[config.mk]
export PLATFORM = ihp-sg13g2
export DESIGN_NAME = tensor_op_dispatcher
export DESIGN_NICKNAME = d
export VERILOG_FILES = /design/src/rtl/tensor_op_dispatcher.sv
export SDC_FILE = /design/constraint.sdc
export NUM_CORES = 1
export LEC_CHECK = 0
export BUFFER_PORTS_ARGS = -buffer_cell sg13g2_buf_2
export CORE_ASPECT_RATIO = 2
export CORE_UTILIZATION = 30
export DETAILED_ROUTE_END_ITERATION = 10
export SLEW_MARGIN = 20
export SYNTH_ARGS = -nofsm -noshare
export SYNTH_HDL_FRONTEND = slang
export SYNTH_SLANG_ARGS = --single-unit
[constraint.sdc]
create_clock -name clock -period 3 [get_ports clock]
set_clock_uncertainty 0.2 [all_clocks]
set_input_delay 0.6 -clock clock [delete_from_list [all_inputs] [get_ports clock]]
set_output_delay 0.6 -clock clock [all_outputs]
set_load 0.005 [all_outputs]
[src/rtl/tensor_op_dispatcher.sv]
// Config-word dispatcher: FIFO-buffers 118-bit config words, decodes the
// operator field and issues the payload to the selected operator engine,
// tracking per-engine busy status via single-cycle done pulses.
module tensor_op_dispatcher #(
    parameter int unsigned NUM_ENG    = 4,
    parameter int unsigned FIFO_DEPTH = 4
) (
    input  logic                          clock,
    input  logic                          reset_n,
    input  logic [117:0]                  cfg_in_tdata,
    input  logic                          cfg_in_tvalid,
    output logic                          cfg_in_tready,
    output logic [112:0]                  eng_tdata,
    output logic [NUM_ENG-1:0]            eng_tvalid,
    input  logic [NUM_ENG-1:0]            eng_tready,
    input  logic [NUM_ENG-1:0]            eng_done,
    output logic [NUM_ENG-1:0]            eng_busy,
    output logic                          err_valid,
    output logic [4:0]                    err_opcode,
    output logic [7:0]                    err_count,
    output logic [$clog2(FIFO_DEPTH):0]   fifo_level
);

    localparam int unsigned CFG_W = 118;
    localparam int unsigned OPC_W = 5;
    localparam int unsigned AW    = $clog2(FIFO_DEPTH);
    localparam int unsigned LW    = AW + 1;
    localparam int unsigned CNT_W = 8;

    localparam logic [0:0] ST_IDLE  = 1'b0;
    localparam logic [0:0] ST_ISSUE = 1'b1;

    logic [CFG_W-1:0]       fifo_mem [FIFO_DEPTH];
    logic [AW-1:0]          wr_ptr;
    logic [AW-1:0]          rd_ptr;
    logic [0:0]             state;
    logic [0:0]             state_n;

    logic [CFG_W-1:0]       head;
    logic [OPC_W-1:0]       opc;
    logic                   opc_bad;
    logic [NUM_ENG-1:0]     sel_onehot;
    logic                   push;
    logic                   pop;
    logic [LW-1:0]          level_n;
    logic [CFG_W-OPC_W-1:0] tdata_n;
    logic [NUM_ENG-1:0]     tvalid_n;
    logic [NUM_ENG-1:0]     busy_n;
    logic                   err_valid_n;
    logic [OPC_W-1:0]       err_opcode_n;
    logic [CNT_W-1:0]       err_count_n;

    assign head       = fifo_mem[rd_ptr];
    assign opc        = head[OPC_W-1:0];
    assign opc_bad    = 32'(opc) >= NUM_ENG;
    assign sel_onehot = NUM_ENG'(1) << opc;

    // Next-state, FIFO control and next-output decode
    always_comb begin
        state_n      = state;
        pop          = 1'b0;
        tdata_n      = eng_tdata;
        tvalid_n     = eng_tvalid;
        busy_n       = eng_busy & ~eng_done;
        err_valid_n  = 1'b0;
        err_opcode_n = err_opcode;
        err_count_n  = err_count;
        push         = cfg_in_tvalid && cfg_in_tready;

        case (state)
            ST_IDLE: begin
                if (fifo_level != '0) begin
                    if (opc_bad) begin
                        pop          = 1'b1;
                        err_valid_n  = 1'b1;
                        err_opcode_n = opc;
                        if (err_count != {CNT_W{1'b1}}) begin
                            err_count_n = err_count + CNT_W'(1);
                        end
                    end else if ((sel_onehot & eng_busy) == '0) begin
                        tdata_n  = head[CFG_W-1:OPC_W];
                        tvalid_n = sel_onehot;
                        state_n  = ST_ISSUE;
                    end
                end
            end
            ST_ISSUE: begin
                // eng_tvalid is one-hot, so this only sees the selected engine's ready
                if ((eng_tvalid & eng_tready) != '0) begin
                    pop      = 1'b1;
                    busy_n   = busy_n | eng_tvalid;
                    tvalid_n = '0;
                    state_n  = ST_IDLE;
                end
            end
            default: begin
                state_n = ST_IDLE;
            end
        endcase

        level_n = fifo_level;
        if (push && !pop) begin
            level_n = fifo_level + LW'(1);
        end else if (!push && pop) begin
            level_n = fifo_level - LW'(1);
        end
    end

    // State, pointer and output registers
    always_ff @(posedge clock) begin
        if (!reset_n) begin
            state         <= ST_IDLE;
            wr_ptr        <= '0;
            rd_ptr        <= '0;
            fifo_level    <= '0;
            cfg_in_tready <= 1'b0;
            eng_tdata     <= '0;
            eng_tvalid    <= '0;
            eng_busy      <= '0;
            err_valid     <= 1'b0;
            err_opcode    <= '0;
            err_count     <= '0;
        end else begin
            state         <= state_n;
            fifo_level    <= level_n;
            cfg_in_tready <= (level_n != LW'(FIFO_DEPTH));
            eng_tdata     <= tdata_n;
            eng_tvalid    <= tvalid_n;
            eng_busy      <= busy_n;
            err_valid     <= err_valid_n;
            err_opcode    <= err_opcode_n;
            err_count     <= err_count_n;
            if (push) begin
                wr_ptr <= wr_ptr + AW'(1);
            end
            if (pop) begin
                rd_ptr <= rd_ptr + AW'(1);
            end
        end
    end

    // FIFO storage, no reset needed since level gates every read
    always_ff @(posedge clock) begin
        if (push) begin
            fifo_mem[wr_ptr] <= cfg_in_tdata;
        end
    end

endmodule

### Word-level counts from Yosys, hierarchy flattened

Memories as Yosys holds them, arrays and structs flattened. A register that Yosys moved wholly into a read port is not among the register bits.
Index checks and enable logic that the tools add are counted.

| storage, ports and cells | value |
|---|---|
| bits in registers | 144 |
| memory bits (writable) | 472 |
| input port bits | 129 |
| output and inout bits | 139 |
| word-level logic and storage cells | 68 |
| memories | 1 |

| operators by class | value |
|---|---|
| $add $sub $neg | 5 |
| order comparisons | 1 |
| equal/unequal tests | 6 |
| shifts and indexed selects | 1 |
| muxes and demuxes | 22 |
| bitwise gates (word level) | 8 |
| reduce and logical (&&, ||, !) cells | 13 |

Memory list:

| memory | depth | width | read ports | clocked after memory_dff | write ports | line | source |
|---|---|---|---|---|---|---|---|
| fifo_mem | 4 | 118 | 1 | 1 | 1 | 33 | `logic [CFG_W-1:0] fifo_mem [FIFO_DEPTH];` |

Operators by type and width:

| cell | number |
|---|---|
| 4-bit two-way mux | 6 |
| 4-bit AND | 3 |
| 4-bit AND reduction | 3 |
| 1-bit two-way mux | 9 |
| 8-bit by 1-bit adder with 8-bit output, second input constant | 1 |
| 8-bit != test, second input constant | 1 |
| 4-bit case mux with 2 select lines | 1 |
| 3-bit two-way mux | 2 |
| 2-bit != test, second input constant | 3 |
| 5-bit by 3-bit >= comparator with 1-bit output, second input constant | 1 |
| 1-bit by 5-bit << shifter with 4-bit output, first input constant | 1 |
| 2-bit by 1-bit adder with 2-bit output, second input constant | 2 |
| 4-bit zero test | 1 |
| 2-bit two-way mux | 2 |
| 4-bit NOT | 1 |
| 4-bit bitwise OR | 1 |
| 1-bit case mux with 2 select lines | 2 |
| 4-bit nonzero test | 1 |
| 3-bit by 1-bit adder with 3-bit output, second input constant | 1 |
| 1-bit logical AND | 3 |
| 3-bit != test, second input constant | 1 |
| 1-bit NOT | 3 |
| 3-bit AND reduction | 1 |
| 3-bit nonzero test | 1 |
| other kinds (4) | 5 |

### Longest topological paths before layout

Gate-level depths: netlist (run 1).

| logic depth | value |
|---|---|
| word-level depth | 8 |
| gate-level depth with buffers | 11 |
| depth with buffers taken out | 5 |

### Worst setup path before layout (run 1)

OpenSTA, ideal clock, no wires.

| timing path | value |
|---|---|
| path type | in2reg |
| start | input port cfg_in_tvalid |
| end | memory fifo_mem[1][100] |
| library setup time | 122 ps |
| arrival | 1461 ps |
| required time | 2678 ps |
| path slack | 1217 ps |
| stages on the path | 8 |
| path buffers | 4 |
| cell sequence | and2_1 > buf_2 > nand2_1 > nor2_1 > buf_1 > buf_2 > buf_2 > mux2_1 |

| between the ends | value |
|---|---|
| longest elaborated chain between the ends | 3 |

Ends and longest elaborated chain:

| what | line | source |
|---|---|---|
| from (decl) | 11 | `input logic cfg_in_tvalid,` |
| 1-bit logical AND | 68 | `push = cfg_in_tvalid && cfg_in_tready;` |
| 1-bit two-way mux | 144 | `if (push) begin` |
| 1-bit two-way mux (implied by the code) | 145 | `fifo_mem[wr_ptr] <= cfg_in_tdata;` |
| to (decl) | 33 |  |

No other way between the ends.

==> summary.md, run 1 <==
| Metric | Value |
|---|---|
| Total Routing Usage GR | 6.284% |
| Ys Warns | 1 |
| Util after Layout | 37.20% |
| Synth area leader | dfrbpq_1 |
| Synth top area share | 61.61% |
| PortBufs | 267 |
| Clk Latency, worst-skew pair | 360 ps |
| Metal2 wire length | 52.30 mm |
| Synth Flop Type | dfrbpq_1 |
| Min Hold Slack | 95.62 ps |
| Metal3 wire length | 39.83 mm |
| WHS Endpoint | eng_tdata[26]$_SDFFE_PN0P_ |
| Required @ worst endpoint | 3020 ps |
| Post-CTS Setup Bufs | 0 |
| Cells after Synth | 1,823 |
| # clock sinks | 618 |
| Metal4 routed WL | 1.023 mm |
| Ports | 268 |
| Hold bufs inserted after CTS | 0 |
| DR vias | 16,040 |
| First-pass GRT wire length | 137.8 mm |
| Clock root cell | buf_16 |
| Setup_tns | 0 ps |
| Placement Rows | 151 |
| Critical Path End Type | flop |
| Die Y | 607.4 um |
| Pre-CTS setup slack | 549.7 ps |
| Worst hold path startpoint | eng_tdata[26]$_SDFFE_PN0P_ |
| Max-Cap Viols | 0 |
| Initial antenna violation count | 1 |
| Post-Layout Cell Count | 2,881 |
| Initial core utilization | 30.15% |
| Largest net degree at the start of global routing | 17 |
| Final period util | 73.25% |
| CP arrival | 2220 ps |
| Total power | 28.34 mW |
| CTS Buf Count | 95 |
| WL final | 93.16 mm |
| Via density | 5.566 |
| Area grow syn2layout | 23.39% |
| CTS tree | done |
| Final WS setup | 802.4 ps |
| Drt initial violations | 553 |
| Seq/Total Area, Yosys | 61.61% |
| Synth Register Bits | 618 |
| Htree depth | 4 |
| GPL Wtd Cong | 0.5072 |
| Mapped cell area | 49,140 sq um |
| Drt drc | 0 |
| Core ar. | 163,000 sq um |
| Horiz. Die Dim | 321.2 um |
| Yosys cell types | 29 |
| Endpoints failing setup | 0 |
| Initial DRT Pass Iterations | 5 |
| Die area | 195,100 sq um |
| Fmax | 0.4551 GHz |
| Slew HR | 78.03% |
| Pins Over Slew Limit | 0 |
| Global route overflow | 0 |
| FF-to-FF End | eng_tdata[34]$_SDFFE_PN0P_ |
| Routed len/inst | 32.34 um |
| Clock buffer depth | 3 |
| R2R depth | 8 |
| Worst VDD drop | 5.530 mV |
| Vias in the first global route | 17,640 |
| Dpl hpwl | 72.17 mm |
| DP Cell Count | 2,783 |
| CP max FO | 8 |
| Post-place instance area | 56,190 sq um |
| Design area | 60,640 sq um |
| Setup CP Type | flop to flop |
| Tapcell count | 0 |
| Hold Crit Depth | 2 |
| Tmin final | 2198 ps |
| Pwr dens | 467.4 nW/um^2 |
| Share of cells above drive strength 1 | 14.13% |
| RSZ-0062 raised after global routing | false |
| Antenna cell count | 0 |
| Nets | 3,009 |
| FF-to-FF setup slack | 800 ps |
| Largest cells by area after synthesis | dfrbpq_1, mux2_1, mux4_1 |
| Post-cts sizing count | 0 |
| Max-fanout violation count | 1 |
| Endpoints failing hold | 0 |
| Avg Cell Area, Syn | 26.96 sq um |
| LEAKAGE | 6789 nW |
| Reg clk slew, reported paths | 20 ps |
| Worst Tran Pin Value | 550.9 ps |
| Final ANT Viol Nets | 0 |
| Crit start category | flop |
| Failing checks | fanout limit |
| Status | complete, but fails checks |
| Worst min path class | flop to flop |
## power by group
group / internal [mW] / switching [mW]
Sequential: 14.9 / 0.956
Combinational: 3.27 / 2.02
Clock: 4.74 / 2.49
## how the worst max path moves through the flow
| stage | from | to | slack [ps] | cells after the start |
|---|---|---|---|---|
| after floorplan | cfg_in_tvalid | fifo_mem[1][100]$_DFFE_PP_ | 1220 | 8 |
| after global placement | cfg_in_tvalid | fifo_mem[0][59]$_DFFE_PP_ | 530 | 6 |
| after detailed placement | cfg_in_tvalid | fifo_mem[0][62]$_DFFE_PP_ | 550 | 6 |
| after CTS | flop | eng_tdata[54]$_SDFFE_PN0P_ | 780 | 10 |
| after global routing | flop | eng_tdata[48]$_SDFFE_PN0P_ | 630 | 10 |
| final | flop | eng_tdata[34]$_SDFFE_PN0P_ | 800 | 8 |
## cells by family (layout without fill, tap and decap cells)
kind of cell / count (synthesis) / after routing / share of synthesized area [%]
AO/OA/AOI/OAI: 140 / 140 / 2.658
XOR/XNOR: 5 / 5 / 0.1477
buffers and inverters: 155 / 596 / 3.423
flip-flops: 618 / 618 / 61.61
multiplexers: 602 / 602 / 27.06
other: 1 / 618 / 0.01477
AND/OR/NAND/NOR: 302 / 302 / 5.088
## registers in the layout, summed over array words and instances, names as in the netlist, named ones only
signal / count
eng_tdata: 113
eng_tvalid: 4
fifo_level: 3
rd_ptr: 2
fifo_mem: 472
eng_busy: 4
err_count: 8
err_valid: 1
cfg_in_tready: 1
wr_ptr: 2
state: 1
err_opcode: 5
## layer usage
layer,up-vias,part of all wire (%),track usage [%]
Metal1,8666,-,-
Metal4,2,1.1,0
Metal2,7251,56,16.00
Metal5,-,0.015,0
Metal3,117,43,9.674
## layout by cell type, fill, tap and decap left out, types with 8 or more instances in the layout
master,n
a21oi_1,122
a22oi_1,8
and2_1,11
buf_1,174
buf_16,98
buf_2,298
dfrbpq_1,618
inv_1,16
mux2_1,483
mux4_1,119
nand2_1,123
nand2b_1,114
nand3_1,13
nor2_1,26
tiehi,618
## critical path: stages, from the launching register on
cell      delay (ps)
dfrbpq_1         240
buf_1            200
buf_1            320
buf_1            270
buf_1            260
buf_1            270
mux4_1           200
nand2_1           50
a21oi_1           50
## cell type report
class / instances / area [sq um]
Multi-Input combinational cell: 1049 / 17180
Clock buffer: 98 / 4445
Fill cell: 9834 / 102400
Inverter: 16 / 87.09
Timing Repair Buffer: 482 / 4166
Sequential cell: 618 / 30280
Tie cell: 618 / 4485
## cell usage after synthesis, types with 8 or more instances
cell,count
and2_1,11
nand2_1,123
buf_2,44
buf_1,63
nor2_1,26
a21oi_1,122
inv_1,16
buf_4,9
dfrbpq_1,618
mux4_1,119
mux2_1,483
nand3_1,13
a22oi_1,8
buf_8,20
nand2b_1,114
Power figures use the tool's default switching activity.
==> run 2: changes to the inputs <==
Clock period 3 ns to 2.3 ns, I/O delays scaled along.
==> summary.md, run 2 (same netlist as run 1, synthesis figures left out) <==
| Metric | Value |
|---|---|
| Post-CTS Setup Bufs | 0 (unchanged) |
| Slew HR | 77.25% (-0.78 points) |
| # fillers | 9,737 (-0.99%) |
| First-pass GRT wire length | 136.8 mm (-0.68%) |
| DR vias | 16,040 (+0.044%) |
| Initial antenna violation count | 0 (-1) |
| Die Y | 607.4 um (unchanged) |
| GPL Wtd Cong | 0.5020 (-1.0%) |
| PortBufs | 267 (unchanged) |
| Clock buffer depth | 3 (unchanged) |
| Pwr dens | 602.0 nW/um^2 (+29%) |
| CTS Buf Count | 95 (unchanged) |
| Final period util | 88.35% (+15 points) |
| Share of cells above drive strength 1 | 14.70% (+0.57 points) |
| Most common cell after layout, fill and taps aside | tiehi |
| FF-to-FF setup slack | 270 ps (-530 ps) |
| RSZ-0062 raised after global routing | false |
| Area grow syn2layout | 25.06% |
| Horiz. Die Dim | 321.2 um (unchanged) |
| Final ANT Viol Nets | 0 (unchanged) |
| Die area | 195,100 sq um (unchanged) |
| Largest regs | fifo_mem: 472 flops, eng_tdata: 113 flops, err_count: 8 flops |
| Switch share | 19.09% (-0.18 points) |
| Hold Crit Depth | 2 (unchanged) |
| Slowest cell delay on critical path | 330 ps (about the same) |
| Setup CP Type | flop to flop |
| # clock sinks | 618 (unchanged) |
| Slowest CP cell | dfrbpq_1 |
| Largest register FFs | 472 (unchanged) |
| LEAKAGE | 6764 nW (-0.36%) |
| Vias in the first global route | 17,870 (+1.3%) |
| CP arrival | 2050 ps (-170 ps) |
| CP max FO | 8 (unchanged) |
| Clock share of power | 25.5% (about the same) |
| Initial core utilization | 30.15% (unchanged) |
| Cell Int Power | 29.93 mW (+31%) |
| FF-to-FF End | eng_tdata[44]$_SDFFE_PN0P_ |
| CTS tree | done |
| Antenna cell count | 0 (unchanged) |
| Critical path's top delay family | buffers and inverters |
| Crit start category | flop |
| Routed len/inst | 31.26 um (-3.3%) |
| Drt drc | 0 (unchanged) |
| Clk Latency, worst-skew pair | 360 ps (about the same) |
| Reg clk slew, reported paths | 20 ps (about the same) |
| Max-Cap Viols | 0 (unchanged) |
| Stages on the worst setup path | 7 (-1) |
| Worst min path class | flop to flop |
| Crit path cell chain | buf_1 > buf_2 > buf_1 > buf_1 > mux4_1 > nand2_1 > a21oi_1 |
| Htree depth | 4 (unchanged) |
| Critical Path End Type | flop |
| Area taken by flip-flops and latches | 30,280 sq um (about the same) |
| Biggest register | fifo_mem |
| Status | complete, but fails checks |
| Drt initial violations | 577 (+4.3%) |
| Fmax | 0.4921 GHz (+8.2%) |
| Total Routing Usage GR | 6.161% (-0.12 points) |
| Worst VDD drop | 10.86 mV (+96%) |
| Tmin final | 2032 ps (-165.6 ps) |
| Setup_tns | 0 ps (unchanged) |
| Dpl hpwl | 69.91 mm (-3.1%) |
| Initial DRT Pass Iterations | 4 (-1) |
| Tapcell count | 0 (unchanged) |
| Endpoints failing setup | 0 (unchanged) |
| Sw Pwr | 7.064 mW (+29%) |
| Clock root cell | buf_16 |
| Cell mode on critical path | buf_1 |
| Endpoints failing hold | 0 (unchanged) |
| Failing checks | fanout limit |
| Core ar. | 163,000 sq um (unchanged) |
| CP bufs+invs | 4 (-1) |
| Global route overflow | 0 (unchanged) |
| Via density | 5.485 (-1.5%) |
| WL final | 91.43 mm (-1.9%) |
| Required @ worst endpoint | 2320 ps (-700 ps) |
| Most frequent cells in the layout | tiehi, dfrbpq_1, mux2_1, buf_2, buf_1 |
| Ports | 268 (unchanged) |
| End of the critical path | eng_tdata[44]$_SDFFE_PN0P_ |
| Max-fanout violation count | 1 (unchanged) |
| Seq pwr share | 55.7% (about the same) |
| Largest net degree at the start of global routing | 17 (unchanged) |
| Comb pwr share | 18.8% (about the same) |
| Area of the multi-input gates | 17,180 sq um (unchanged) |
| Pins Over Slew Limit | 0 (unchanged) |
| Worst Tran Pin Value | 570.5 ps (+19.59 ps) |
| Total power | 37.00 mW (+31%) |
| R2R depth | 7 (-1) |
| Placement Rows | 151 (unchanged) |
| Nets | 3,053 (+1.5%) |
run 2: cell types whose count changed in the layout (fill, tap and decap cells not counted):
| cell | previous run | this run |
|---|---|---|
| buf_8 | 6 | 15 |
| buf_2 | 298 | 307 |
| dfrbpq_2 | 0 | 1 |
| dlygate4sd3_1 | 0 | 34 |
| dfrbpq_1 | 618 | 617 |
| buf_4 | 4 | 8 |
| buf_1 | 174 | 162 |
run 2: area by class of cell:
cell class,count,share of cell area [%]
tie cells,618,7.298
flip-flops and latches,618,49.26
inverters,16,0.1417
clock buffers,98,7.233
repair buffers,526,8.113
multi-input cells,1049,27.95
run 2: how the worst min path moves through the flow:
stage | start | end | slack, ps
floorplan | err_opcode[0]$_SDFFE_PN0P_ | err_opcode[0]$_SDFFE_PN0P_ | 90
global placement | eng_tdata[18]$_SDFFE_PN0P_ | eng_tdata[18]$_SDFFE_PN0P_ | 90
detailed placement | err_opcode[1]$_SDFFE_PN0P_ | err_opcode[1]$_SDFFE_PN0P_ | 90
CTS | cfg_in_tdata[106] | fifo_mem[0][106]$_DFFE_PP_ | 0.5
global route | cfg_in_tdata[95] | fifo_mem[1][95]$_DFFE_PP_ | 7
finish | eng_tdata[20]$_SDFFE_PN0P_ | eng_tdata[20]$_SDFFE_PN0P_ | 100
run 2: timing repair:
action,4_1_cts,5_1_grt
gates cloned,0,0
endpoints found under the hold margin,95,1
gates resized for setup,1,1
hold buffers,33,1
endpoints found under the setup margin,1,19
run 2: power by group through the flow:
stage	Sequential, mW	Clock, mW	Combinational (mW)
after detailed placement	20.8	0	6.96
after global placement	20.7	0	6.92
after global routing	20.9	9.96	7.61
after floorplan	20.2	0	5.64
final	20.6	9.44	6.94
after CTS	20.7	9.57	7.07
run 2: metrics by stage:
step,cells,cell area [sq um],worst slack (ps),hold slack [ps],utilization (%)
detailed placement,2793,56450,22.25,91.40,34.63
global route,2925,61460,16.32,6.586,37.70
finish,2925,61460,268.1,96.89,37.70
CTS,2924,61440,21.09,0.5129,37.69
floorplan,2440,53620,657.0,85.48,-
global placement,2793,56450,36.79,89.10,34.63
run 2: tightest hold or removal path, delay by kind of cell, from the launching register on:
kind / cells / cell delay, ps
simple gates: 1 / 40
compound gates: 1 / 50
flops: 1 / 170
run 2: layer usage:
metal	global-route usage, %	routed length [um]
Metal5	0	0
Metal4	0.006445	477
Metal3	9.474	39010
Metal2	15.69	51940
